**src/rtl/led_pattern_pkg.sv**
```systemverilog
// Shared types and start-state constants for the LED pattern engine.
//   led_mode_e : pattern select (COUNT, SCAN, BREATHE, FREEZE)
//   DIR_UP/DIR_DOWN : direction encoding for scan and breathe ramps
package led_pattern_pkg;

    typedef enum logic [1:0] {
        MODE_COUNT   = 2'd0,
        MODE_SCAN    = 2'd1,
        MODE_BREATHE = 2'd2,
        MODE_FREEZE  = 2'd3
    } led_mode_e;

    localparam logic      DIR_UP     = 1'b0;
    localparam logic      DIR_DOWN   = 1'b1;
    localparam led_mode_e RESET_MODE = MODE_COUNT;

endpackage

```
**src/rtl/led_prescaler.sv**
```systemverilog
// Programmable step prescaler: counts enabled cycles and flags a step once
// the count reaches the divider, then restarts from zero.
//   clk, rst : clock, synchronous active-high reset
//   en_i     : count enable
//   clr_i    : restart the count (pattern reinitialisation)
//   div_i    : step period minus 1
//   step_o   : combinational step strobe for the current cycle
module led_prescaler #(
    parameter int unsigned DIV_W = 24
) (
    input  logic             clk,
    input  logic             rst,
    input  logic             en_i,
    input  logic             clr_i,
    input  logic [DIV_W-1:0] div_i,
    output logic             step_o
);

    logic [DIV_W-1:0] pcnt_q;
    logic [DIV_W-1:0] pcnt_d;

    // >= rather than == so that shrinking the divider below the count steps at once.
    assign step_o = en_i && (pcnt_q >= div_i);

    always_comb begin
        pcnt_d = pcnt_q;
        if (clr_i) begin
            pcnt_d = '0;
        end else if (step_o) begin
            pcnt_d = '0;
        end else if (en_i) begin
            pcnt_d = pcnt_q + DIV_W'(1);
        end
    end

    always_ff @(posedge clk) begin
        if (rst) begin
            pcnt_q <= '0;
        end else begin
            pcnt_q <= pcnt_d;
        end
    end

endmodule

```
**src/rtl/led_pattern_gen.sv**
```systemverilog
// LED pattern engine: prescaled step tick driving a binary counter, a
// bouncing one-hot scan, a PWM breathe ramp, or a frozen display.
//   clk, rst : clock, synchronous active-high reset
//   en_i     : run enable; all state holds while low
//   mode_i   : pattern select
//   div_i    : step period minus 1 in clk cycles
//   leds_o   : registered LED drive
//   tick_o   : registered one-cycle pulse per pattern step
module led_pattern_gen
    import led_pattern_pkg::*;
#(
    parameter int unsigned NUM_LEDS = 8,
    parameter int unsigned DIV_W    = 24,
    parameter int unsigned PWM_W    = 8
) (
    input  logic                clk,
    input  logic                rst,
    input  logic                en_i,
    input  led_mode_e           mode_i,
    input  logic [DIV_W-1:0]    div_i,
    output logic [NUM_LEDS-1:0] leds_o,
    output logic                tick_o
);

    localparam logic [PWM_W-1:0]    DUTY_MAX = '1;
    localparam logic [NUM_LEDS-1:0] POS_INIT = NUM_LEDS'(1);

    led_mode_e           mode_q,     mode_d;
    logic [NUM_LEDS-1:0] cnt_q,      cnt_d;
    logic [NUM_LEDS-1:0] pos_q,      pos_d;
    logic                dir_q,      dir_d;
    logic [PWM_W-1:0]    duty_q,     duty_d;
    logic                duty_dir_q, duty_dir_d;
    logic [PWM_W-1:0]    phase_q,    phase_d;
    logic [NUM_LEDS-1:0] leds_q,     leds_d;
    logic                tick_q,     tick_d;

    logic                step_c;
    logic                reinit_c;

    // Any change of requested mode restarts every pattern from its start state.
    assign reinit_c = (mode_i != mode_q);

    led_prescaler #(
        .DIV_W (DIV_W)
    ) u_prescaler (
        .clk    (clk),
        .rst    (rst),
        .en_i   (en_i),
        .clr_i  (reinit_c),
        .div_i  (div_i),
        .step_o (step_c)
    );

    // Next-state and output logic for all pattern modes.
    always_comb begin
        mode_d     = mode_i;
        cnt_d      = cnt_q;
        pos_d      = pos_q;
        dir_d      = dir_q;
        duty_d     = duty_q;
        duty_dir_d = duty_dir_q;
        phase_d    = phase_q;
        leds_d     = leds_q;
        tick_d     = 1'b0;

        if (reinit_c) begin
            // Outputs blank for the restart cycle; FREEZE therefore shows all-off.
            cnt_d      = '0;
            pos_d      = POS_INIT;
            dir_d      = DIR_UP;
            duty_d     = '0;
            duty_dir_d = DIR_UP;
            phase_d    = '0;
            leds_d     = '0;
        end else if (en_i) begin
            case (mode_q)
                MODE_COUNT: begin
                    leds_d = cnt_q;
                    tick_d = step_c;
                    if (step_c) begin
                        cnt_d = cnt_q + NUM_LEDS'(1);
                    end
                end
                MODE_SCAN: begin
                    leds_d = pos_q;
                    tick_d = step_c;
                    // A single LED has nowhere to move.
                    if (step_c && (NUM_LEDS > 1)) begin
                        if (dir_q == DIR_UP) begin
                            if (pos_q[NUM_LEDS-1]) begin
                                pos_d = pos_q >> 1;
                                dir_d = DIR_DOWN;
                            end else begin
                                pos_d = pos_q << 1;
                            end
                        end else begin
                            if (pos_q[0]) begin
                                pos_d = pos_q << 1;
                                dir_d = DIR_UP;
                            end else begin
                                pos_d = pos_q >> 1;
                            end
                        end
                    end
                end
                MODE_BREATHE: begin
                    phase_d = phase_q + PWM_W'(1);
                    leds_d  = {NUM_LEDS{phase_q < duty_q}};
                    tick_d  = step_c;
                    if (step_c) begin
                        if (duty_dir_q == DIR_UP) begin
                            if (duty_q == DUTY_MAX) begin
                                duty_d     = duty_q - PWM_W'(1);
                                duty_dir_d = DIR_DOWN;
                            end else begin
                                duty_d = duty_q + PWM_W'(1);
                            end
                        end else begin
                            if (duty_q == '0) begin
                                duty_d     = duty_q + PWM_W'(1);
                                duty_dir_d = DIR_UP;
                            end else begin
                                duty_d = duty_q - PWM_W'(1);
                            end
                        end
                    end
                end
                default: begin
                    // FREEZE: display and pattern state hold, no tick.
                end
            endcase
        end
    end

    // State and output registers.
    always_ff @(posedge clk) begin
        if (rst) begin
            mode_q     <= RESET_MODE;
            cnt_q      <= '0;
            pos_q      <= POS_INIT;
            dir_q      <= DIR_UP;
            duty_q     <= '0;
            duty_dir_q <= DIR_UP;
            phase_q    <= '0;
            leds_q     <= '0;
            tick_q     <= 1'b0;
        end else begin
            mode_q     <= mode_d;
            cnt_q      <= cnt_d;
            pos_q      <= pos_d;
            dir_q      <= dir_d;
            duty_q     <= duty_d;
            duty_dir_q <= duty_dir_d;
            phase_q    <= phase_d;
            leds_q     <= leds_d;
            tick_q     <= tick_d;
        end
    end

    assign leds_o = leds_q;
    assign tick_o = tick_q;

endmodule

```
**config.mk**
```make
export PLATFORM = ihp-sg13g2
export DESIGN_NAME = led_pattern_gen
export DESIGN_NICKNAME = d
export VERILOG_FILES = /design/src/rtl/led_pattern_pkg.sv /design/src/rtl/led_prescaler.sv /design/src/rtl/led_pattern_gen.sv
export SDC_FILE = /design/constraint.sdc
export NUM_CORES = 1
export LEC_CHECK = 0
export BUFFER_PORTS_ARGS = -buffer_cell sg13g2_buf_2
export CORE_AREA = 22 22 164 167
export CTS_BUF_LIST = sg13g2_buf_4
export CTS_CLUSTER_DIAMETER = 150
export DETAILED_ROUTE_END_ITERATION = 16
export DIE_AREA = 0 0 186 189
export PLACE_DENSITY = 0.54
export RECOVER_POWER = 100
export SYNTH_ARGS = -nofsm -noshare
export SYNTH_HDL_FRONTEND = slang
export SYNTH_SLANG_ARGS = --single-unit
```
**constraint.sdc**
```tcl
create_clock -name clk -period 2.1 [get_ports clk]
set_input_delay 0.21 -clock clk [delete_from_list [all_inputs] [get_ports clk]]
set_output_delay 0.21 -clock clk [all_outputs]
set_load 0.005 [all_outputs]
```
==> results of run 1 <==
-- layer usage --
layer   routed length [um]  GRT usage
Metal5                   0          0
Metal4                 287          0
Metal3                6120     0.0894
Metal2                7610      0.141
-- stage by stage --
stage	hold slack [ns]	cell area, um^2	std cells	setup slack (ns)	total power, mW
after global placement	0.328	8600	628	0.289	1.92
after global routing	0.0463	8870	656	0.0348	2.63
after detailed placement	0.325	8600	628	0.224	1.92
final	0.0765	8870	656	0.224	2.53
after floorplan	0.263	8440	607	0.569	1.87
after CTS	0.0621	8910	656	0.239	2.57
-- flip-flops by register name (all words and copies together) (netlist names) --
| signal | flops |
|---|---|
| dir_q | 1 |
| phase_q | 8 |
| duty_dir_q | 1 |
| u_prescaler.pcnt_q | 24 |
| cnt_q | 8 |
| leds_o | 8 |
| pos_q | 8 |
| tick_o | 1 |
| duty_q | 8 |
| mode_q | 2 |
-- cells in the mapped netlist (all sizes together), types with 8 or more instances --
cell / instances / area [um^2]
dfrbpq: 69 / 3380
nor2: 55 / 406
o21ai: 44 / 399
buf: 42 / 368
a21oi: 37 / 336
nand2: 30 / 221
inv: 29 / 158
nor2b: 27 / 245
xnor2: 27 / 392
nand2b: 25 / 227
nand3: 18 / 163
nor3: 18 / 171
a22oi: 15 / 163
and2: 14 / 127
a221oi: 12 / 174
nand4: 12 / 131
xor2: 12 / 174
mux2: 10 / 181
and3: 9 / 114
and4: 8 / 116
-- power breakdown --
group          internal [mW]  switching (mW)
clock                  0.310           0.331
combinational         0.0402          0.0697
sequential              1.78         0.00430
total                   2.13           0.405
-- area by class of cell --
type | count | area, um^2 | share of cell area
Inverter | 29 | 158 | 0.0178
Tie cell | 69 | 501 | 0.0564
Sequential cell | 69 | 3380 | 0.381
Multi-Input combinational cell | 398 | 4020 | 0.453
Timing Repair Buffer | 63 | 504 | 0.0569
Clock buffer | 17 | 247 | 0.0278
Clock inverter | 11 | 59.9 | 0.00675
-- worst max-delay path: cells and delay by family, from the launching register on --
family                    cells  cell delay [ns]
and+or+nand+nor               7             1.40
xor gates and xnor gates      1             0.13
DFF                           1             0.23
-- worst max path at each step --
stage	startpoint	endpoint	depth (start not counted)
after floorplan	u_prescaler.pcnt_q[1]$_SDFFE_PP0P_	u_prescaler.pcnt_q[22]$_SDFFE_PP0P_	9
after global placement	div_i[13]	pos_q[7]$_SDFFE_PP0P_	10
after detailed placement	div_i[22]	pos_q[7]$_SDFFE_PP0P_	11
after CTS	u_prescaler.pcnt_q[13]$_SDFFE_PP0P_	pos_q[7]$_SDFFE_PP0P_	10
after global routing	u_prescaler.pcnt_q[1]$_SDFFE_PP0P_	u_prescaler.pcnt_q[22]$_SDFFE_PP0P_	8
final	u_prescaler.pcnt_q[1]$_SDFFE_PP0P_	u_prescaler.pcnt_q[22]$_SDFFE_PP0P_	8
-- cells by family after synthesis --
family                 count (synthesis)  synth area share
multiplexers                          10            0.0228
flip-flops                            69             0.425
AO/OA/AOI/OAI                        113             0.143
XOR/XNOR                              39            0.0712
buffers and inverters                 71            0.0662
AND/OR/NAND/NOR                      236             0.271
other                                  1          0.000913
-- layout by cell type, fill, tap and decap left out --
cell type / n
nor2_1: 53
a221oi_1: 12
nor4_1: 5
tiehi: 69
o21ai_1: 44
xnor2_1: 27
nor3_2: 1
nand2b_1: 25
buf_2: 26
buf_1: 37
nor2_2: 2
mux2_1: 10
or3_1: 2
xor2_1: 12
a22oi_1: 15
nand3b_1: 5
nor2b_1: 27
and4_1: 8
nor3_1: 17
and3_1: 9
or4_1: 1
nand2_1: 30
nand3_1: 18
a21oi_1: 37
inv_1: 40
or2_1: 7
dfrbpq_1: 69
buf_4: 17
nand4_1: 12
a21o_1: 5
and2_1: 14
==> run_results.csv, run 1 <==
group,metric,value,unit
run,maxCapViolations,0,
timing,max_freq,533,MHz
timing,rsz0062_at_grt,"no",
power_and_ir_drop,p_per_area,286,nW/um^2
critical_path,worstSetupPathType,"register to register",
grt,grt_max_degree,17,
detailed_routing,vias_per_cell,5.69,
status,violations,"max-fanout violations",
yosys,synth-main-ff-cell,"dfrbpq_1",
clock_network,cts_root_buf,"buf_4",
detailed_routing,drt-initial-drc-count,216,
floorplan,core,20300,um^2
clock_network,clock-sinks,69,
floorplan,pin_count,38,
timing,drv_slew,0,
floorplan,start_util,0.391,
grt,antenna_found_initial,0,
layout,num_antenna_cells,0,
timing,tightest_slew,0.400,ns
critical_path,rrSetupSlack,0.22,ns
grt,grt_pass1_vias,3813,
yosys,yosys_warnings,1,
critical_path,reg2reg_depth,8,
critical_path,r2r_end,"u_prescaler.pcnt_q[22]$_SDFFE_PP0P_",
clock_network,clock_latency,0.28,ns
status,status,"finished, violations left",
critical_path,worst_ep_arrival_time,2.04,ns
timing,post-route-min-period,1.88,ns
detailed_routing,ant_nets,0,
timing,max_slew_margin,0.840,
yosys,synth-seq-cells,69,
yosys,synth_cells,539,
yosys,synth_cell_type_count,34,
layout,fillers,1299,
clock_network,cts_hold_buf,0,
power_and_ir_drop,peakVddDrop,2.99,mV
layout,drive_gt1_frac,0.0701,
clock_network,cts_resized,0,
critical_path,slowest_stage,"nor4_1",
min_path,hold_depth,2,
critical_path,end_kind,"register",
yosys,ys_seq_area_frac,0.425,
grt,track_usage,0.0563,
detailed_routing,drc,0,
floorplan,nWellTaps,0,
critical_path,required,2.26,ns
placement,gp_congestion,0.496,
timing,fin_setup_tns,0,ns
min_path,min-delay-start,"rst",
timing,skew,0.00542,ns
timing,drv_fanout,1,
clock_network,clockBufferDepth,2,
min_path,hold_end,"mode_q[0]$_SDFF_PP0_",
clock_network,cts_tree,"done",
timing,setup_viol,0,
timing,hold_viol,0,
critical_path,cp-start-kind,"register",
timing,period_share,0.893,
placement,port_buffers,37,
critical_path,max_stage_delay,0.39,ns
yosys,synth_area,7950,um^2
grt,grt_pass1_wl,22900,um
detailed_routing,vias,3733,
detailed_routing,drt_wl_total,14000,um
clock_network,h-tree-depth,4,
layout,fin_nets,676,
critical_path,timing.rr.start,"u_prescaler.pcnt_q[1]$_SDFFE_PP0P_",
floorplan,die_w,186,um
critical_path,worstPathCellList,"and4_1 > nand4_1 > nor2_2 > nand4_1 > nor4_1 > nand3_1 > xor2_1 > nor2_2",
floorplan,rows,38,
clock_network,clkTransAtPathRegs,0.04,ns
clock_network,postCtsSetupRepairBufs,0,
detailed_routing,drt_first_pass_iters,4,
critical_path,path_max_fanout,5,
floorplan,die-height,189,um
layout,fin_util,0.436,
clock_network,numCtsBuffers,17,
layout,syn2layout_area_growth,11.6,%
yosys,avgSynthCellArea,14.8,um^2
grt,gr-total-overflow,0,
power_and_ir_drop,p_leak,735,nW
placement,detailed_place_hpwl,10800,um
detailed_routing,wl_per_cell,21.4,um
floorplan,die_area,35200,um^2
min_path,hold_path.class,"input pin to register",
(Power assumes the default switching activity.)
==> inputs of run 2 (changes only) <==
--- a/config.mk
+++ b/config.mk
@@ -15,2 +15,3 @@
 export RECOVER_POWER = 100
+export SLEW_MARGIN = 30
 export SYNTH_ARGS = -nofsm -noshare
==> constraint.sdc (replaced) <==
create_clock -name clk -period 1.9 [get_ports clk]
set_input_delay 0.285 -clock clk [delete_from_list [all_inputs] [get_ports clk]]
set_output_delay 0.285 -clock clk [all_outputs]
set_load 0.005 [all_outputs]
==> run_results.csv, run 2 (synthesis gave the netlist of run 1 again) <==
group,metric,value,unit
status,status,"finished, violations left",
status,violations,"max-fanout violations",
clock_network,numCtsBuffers,17,
layout,num_antenna_cells,0,
layout,fin_util,0.440,
critical_path,end_kind,"register",
layout,top_register,"u_prescaler.pcnt_q",
layout,fin_area,8960,um^2
floorplan,die_area,35200,um^2
critical_path,path_max_fanout,6,
placement,gp_congestion,0.500,
floorplan,nWellTaps,0,
timing,skew,0.00557,ns
timing,final.setup.worst_slack,0.109,ns
power_and_ir_drop,combPwrFrac,0.044,
detailed_routing,drt-initial-drc-count,204,
critical_path,reg2reg_depth,10,
floorplan,die-height,189,um
timing,fin_setup_tns,0,ns
grt,grt_pass1_vias,3874,
floorplan,core,20300,um^2
clock_network,clockBufferDepth,2,
critical_path,r2r_end,"cnt_q[5]$_SDFFE_PP0P_",
power_and_ir_drop,seqPwrFrac,0.703,
placement,dpl_cell_area,8660,um^2
critical_path,timing.rr.start,"u_prescaler.pcnt_q[22]$_SDFFE_PP0P_",
power_and_ir_drop,clkPwrFrac,0.253,
timing,max_slew_margin,0.854,
power_and_ir_drop,swShare,0.160,
grt,grt_max_degree,17,
power_and_ir_drop,peakVddDrop,5.79,mV
layout,drive_gt1_frac,0.0767,
timing,period_share,0.943,
timing,drv_fanout,1,
min_path,hold_end,"mode_q[1]$_SDFF_PP0_",
grt,gr-total-overflow,0,
timing,post-route-min-period,1.79,ns
min_path,min-delay-start,"rst",
clock_network,clock_latency,0.29,ns
detailed_routing,wl_per_cell,21.5,um
layout,syn2layout_area_growth,12.7,%
floorplan,pin_count,38,
power_and_ir_drop,p_sw,0.448,mW
clock_network,h-tree-depth,4,
grt,grt_pass1_wl,23200,um
critical_path,rrSetupSlack,0.11,ns
clock_network,cts_tree,"done",
clock_network,cts_root_buf,"buf_4",
grt,track_usage,0.0574,
floorplan,die_w,186,um
timing,hold_viol,0,
power_and_ir_drop,p_per_area,313,nW/um^2
detailed_routing,drt_first_pass_iters,4,
detailed_routing,drc,0,
grt,grtUsagemetal2,0.148,
min_path,hold_depth,2,
timing,rsz0062_at_grt,"yes",
critical_path,worstSetupPathType,"register to register",
placement,pre_cts_ws,0.0184,ns
detailed_routing,ant_nets,0,
power_and_ir_drop,p_leak,726,nW
floorplan,start_util,0.391,
clock_network,clkTransAtPathRegs,0.04,ns
timing,setup_viol,0,
critical_path,worst_ep_arrival_time,1.96,ns
run,maxCapViolations,0,
detailed_routing,vias_per_cell,5.71,
grt,grtUsagemetal4,0.000762,
power_and_ir_drop,internal_power,2.35,mW
placement,port_buffers,37,
critical_path,required,2.07,ns
layout,largest_reg_flops,24,
detailed_routing,vias,3800,
layout,final_cell_mix,"dfrbpq_1, tiehi, nor2_1",
timing,holdWs,0.148,ns
min_path,hold_path.class,"input pin to register",
layout,fin_nets,685,
grt,globalRoute.busiestLayer,"Metal2",
critical_path,cp-start-kind,"register",
clock_network,cts_resized,0,
grt,antenna_found_initial,0,
timing,drv_slew,0,
timing,tightest_slew,0.366,ns
detailed_routing,drt_wl_total,14300,um
grt,grt_util_metal3,0.0875,
placement,detailed_place_hpwl,11100,um
clock_network,clock-sinks,69,
floorplan,rows,38,
timing,max_freq,558,MHz
[run 2: cell type report]
class,instances,area [um^2]
Fill cell,1316,11400
Multi-Input combinational cell,398,4040
Sequential cell,69,3380
Timing Repair Buffer,72,575
Tie cell,69,501
Clock buffer,17,247
Inverter,29,158
Clock inverter,11,59.9
[run 2: power groups by stage]
stage          clock [mW]  combinational (mW)  sequential [mW]
3_5_place_dp            0               0.124             2.00
4_1_cts             0.747               0.125             1.97
6_report            0.708               0.124             1.97
3_3_place_gp            0               0.123             2.00
5_1_grt             0.810               0.141             1.97
2_1_floorplan           0              0.0777             1.99
[run 2: worst max-delay path, stage by stage, from the launching register on]
cell      delay [ns]
dfrbpq_1        0.22
nor2b_1         0.09
nor4_1          0.22
and4_1          0.27
and3_1          0.16
and2_1          0.09
a221oi_1        0.06
buf_2           0.13
buf_1           0.10
nor3_1          0.15
mux2_1          0.19
[run 2: stage by stage]
stage	cells	total power, mW
after floorplan	607	2.07
after global placement	636	2.12
after detailed placement	636	2.12
after CTS	664	2.84
after global routing	665	2.92
final	665	2.80
[run 2: routing by layer]
metal | share of wire | up-vias | wire [um]
Metal5 | 0 | - | 0
Metal4 | 0.022 | 0 | 311
Metal3 | 0.42 | 83 | 6030
Metal2 | 0.56 | 1649 | 7970
Metal1 | - | 2068 | -
[run 2: worst max-delay path by stage]
stage                                             start                                   to  depth (start not counted)
floorplan                                          en_i  u_prescaler.pcnt_q[22]$_SDFFE_PP0P_                          9
global placement                               div_i[1]  u_prescaler.pcnt_q[12]$_SDFFE_PP0P_                         10
detailed placement                             div_i[1]   u_prescaler.pcnt_q[7]$_SDFFE_PP0P_                         10
CTS                  u_prescaler.pcnt_q[1]$_SDFFE_PP0P_   u_prescaler.pcnt_q[7]$_SDFFE_PP0P_                          9
global route         u_prescaler.pcnt_q[9]$_SDFFE_PP0P_                cnt_q[5]$_SDFFE_PP0P_                         10
finish              u_prescaler.pcnt_q[22]$_SDFFE_PP0P_                cnt_q[5]$_SDFFE_PP0P_                         10
[run 2: repair_timing]
item / CTS / global route
hold buffers: 0 / 0
setup buffers: 0 / 1
setup endpoints to repair: 0 / 10
==> inputs of run 3 (changes only) <==
Settings changed: REMOVE_ABC_BUFFERS from default to 1.
==> run_results.csv, run 3 (synthesis gave the netlist of run 1 again) <==
group,metric,value,unit
status,status,"finished, violations left",
status,violations,"max-fanout violations",
layout,final_cell_mix,"dfrbpq_1, tiehi, nor2_1",
layout,top_register,"u_prescaler.pcnt_q",
critical_path,rrSetupSlack,0.19,ns
layout,num_antenna_cells,0,
clock_network,cts_root_buf,"buf_4",
power_and_ir_drop,p_leak,729,nW
critical_path,cpMostUsedCell,"a221oi_1",
layout,fillers,1300,
clock_network,h-tree-depth,4,
timing,max_slew_margin,0.854,
clock_network,postCtsSetupRepairBufs,0,
clock_network,clock_latency,0.29,ns
timing,fin_setup_tns,0,ns
grt,grt_max_degree,17,
critical_path,worstSetupPathType,"register to register",
power_and_ir_drop,p_per_area,312,nW/um^2
detailed_routing,drc,0,
grt,grt_pass1_wl,23200,um
clock_network,cts_hold_buf,0,
placement,dpl_cell_area,8710,um^2
layout,multi_input_area,4030,um^2
clock_network,clockBufferDepth,2,
run,maxCapViolations,0,
floorplan,core,20300,um^2
timing,tightest_slew,0.366,ns
floorplan,nWellTaps,0,
timing,skew,0.00845,ns
min_path,hold_path.class,"input pin to register",
layout,fin_nets,688,
detailed_routing,vias_per_cell,5.73,
layout,largest_reg_flops,24,
grt,track_usage,0.0567,
detailed_routing,drt_wl_total,14400,um
layout,syn2layout_area_growth,13.1,%
critical_path,required,2.05,ns
detailed_routing,vias,3827,
clock_network,clkTransAtPathRegs,0.05,ns
floorplan,die-height,189,um
timing,max_freq,584,MHz
detailed_routing,wl_per_cell,21.5,um
grt,grt_pass1_vias,3860,
placement,gp_congestion,0.493,
critical_path,path_max_fanout,8,
placement,port_buffers,37,
timing,drv_fanout,1,
timing,post-route-min-period,1.71,ns
placement,detailed_place_hpwl,11200,um
clock_network,cts_resized,0,
detailed_routing,drt-initial-drc-count,164,
power_and_ir_drop,peakVddDrop,3.72,mV
layout,register_area,3380,um^2
timing,setup_viol,0,
floorplan,die_w,186,um
layout,fin_area,8990,um^2
timing,rsz0062_at_grt,"no",
grt,antenna_found_initial,0,
timing,drv_slew,0,
layout,fin_cells,668,
timing,period_share,0.900,
critical_path,worstPathCellList,"nand2b_1 > a221oi_1 > o21ai_1 > a21o_1 > a21o_1 > a221oi_1 > buf_1 > o21ai_1 > a221oi_1",
timing,hold_viol,0,
clock_network,numCtsBuffers,17,
layout,drive_gt1_frac,0.0749,
critical_path,end_kind,"register",
clock_network,cts_tree,"done",
critical_path,worst_ep_arrival_time,1.86,ns
detailed_routing,drt_first_pass_iters,4,
grt,gr-total-overflow,0,
floorplan,rows,38,
layout,fin_util,0.442,
clock_network,clock-sinks,69,
floorplan,pin_count,38,
critical_path,cp-start-kind,"register",
critical_path,slowest_stage,"buf_1",
timing,holdWs,0.141,ns
detailed_routing,ant_nets,0,
placement,place_inst,640,
floorplan,die_area,35200,um^2
critical_path,max_stage_delay,0.25,ns
floorplan,start_util,0.391,
## run 3: critical path, delay by kind of cell, from the launching register on
family	cells	cell delay, ns
buffers and inverters	1	0.25
and+or+nand+nor	1	0.10
AOI/OAI and AO/OA	7	1.00
DFF	1	0.22
## run 3: area by class of cell
type,instances,share of cell area
Tie cell,69,0.0557
Timing Repair Buffer,75,0.0680
Clock inverter,11,0.00666
Clock buffer,17,0.0274
Multi-Input combinational cell,398,0.449
Inverter,29,0.0176
Sequential cell,69,0.376
## run 3: where the power goes
group	internal, mW	switching [mW]	total (mW)
Combinational	0.0469	0.0799	0.127
Clock	0.343	0.363	0.707
Sequential	1.97	0.00423	1.97
## run 3: worst paths after layout
kind	to	cells past startpoint	startpoint
worst min-delay path	mode_q[0]$_SDFF_PP0_	2	rst
worst max-delay path	duty_q[1]$_SDFFE_PP0P_	9	u_prescaler.pcnt_q[1]$_SDFFE_PP0P_
worst min register to register	pos_q[3]$_SDFFE_PP0P_	2	pos_q[3]$_SDFFE_PP0P_
worst max register to register	duty_q[1]$_SDFFE_PP0P_	9	u_prescaler.pcnt_q[1]$_SDFFE_PP0P_
## run 3: metrics by stage
step / power [mW] / worst slack [ns]
4_1_cts: 2.84 / 0.213
3_3_place_gp: 2.12 / 0.118
3_5_place_dp: 2.12 / 0.0756
6_report: 2.80 / 0.189
5_1_grt: 2.91 / 0.0490
2_1_floorplan: 2.06 / -0.211
## run 3: metal layers
| layer | vias up | GRT usage | wire length [um] |
|---|---|---|---|
| Metal1 | 2072 | - | - |
| Metal2 | 1683 | 0.142 | 7900 |
| Metal3 | 70 | 0.0901 | 6200 |
| Metal4 | 2 | 0 | 253 |
| Metal5 | - | 0 | 1 |
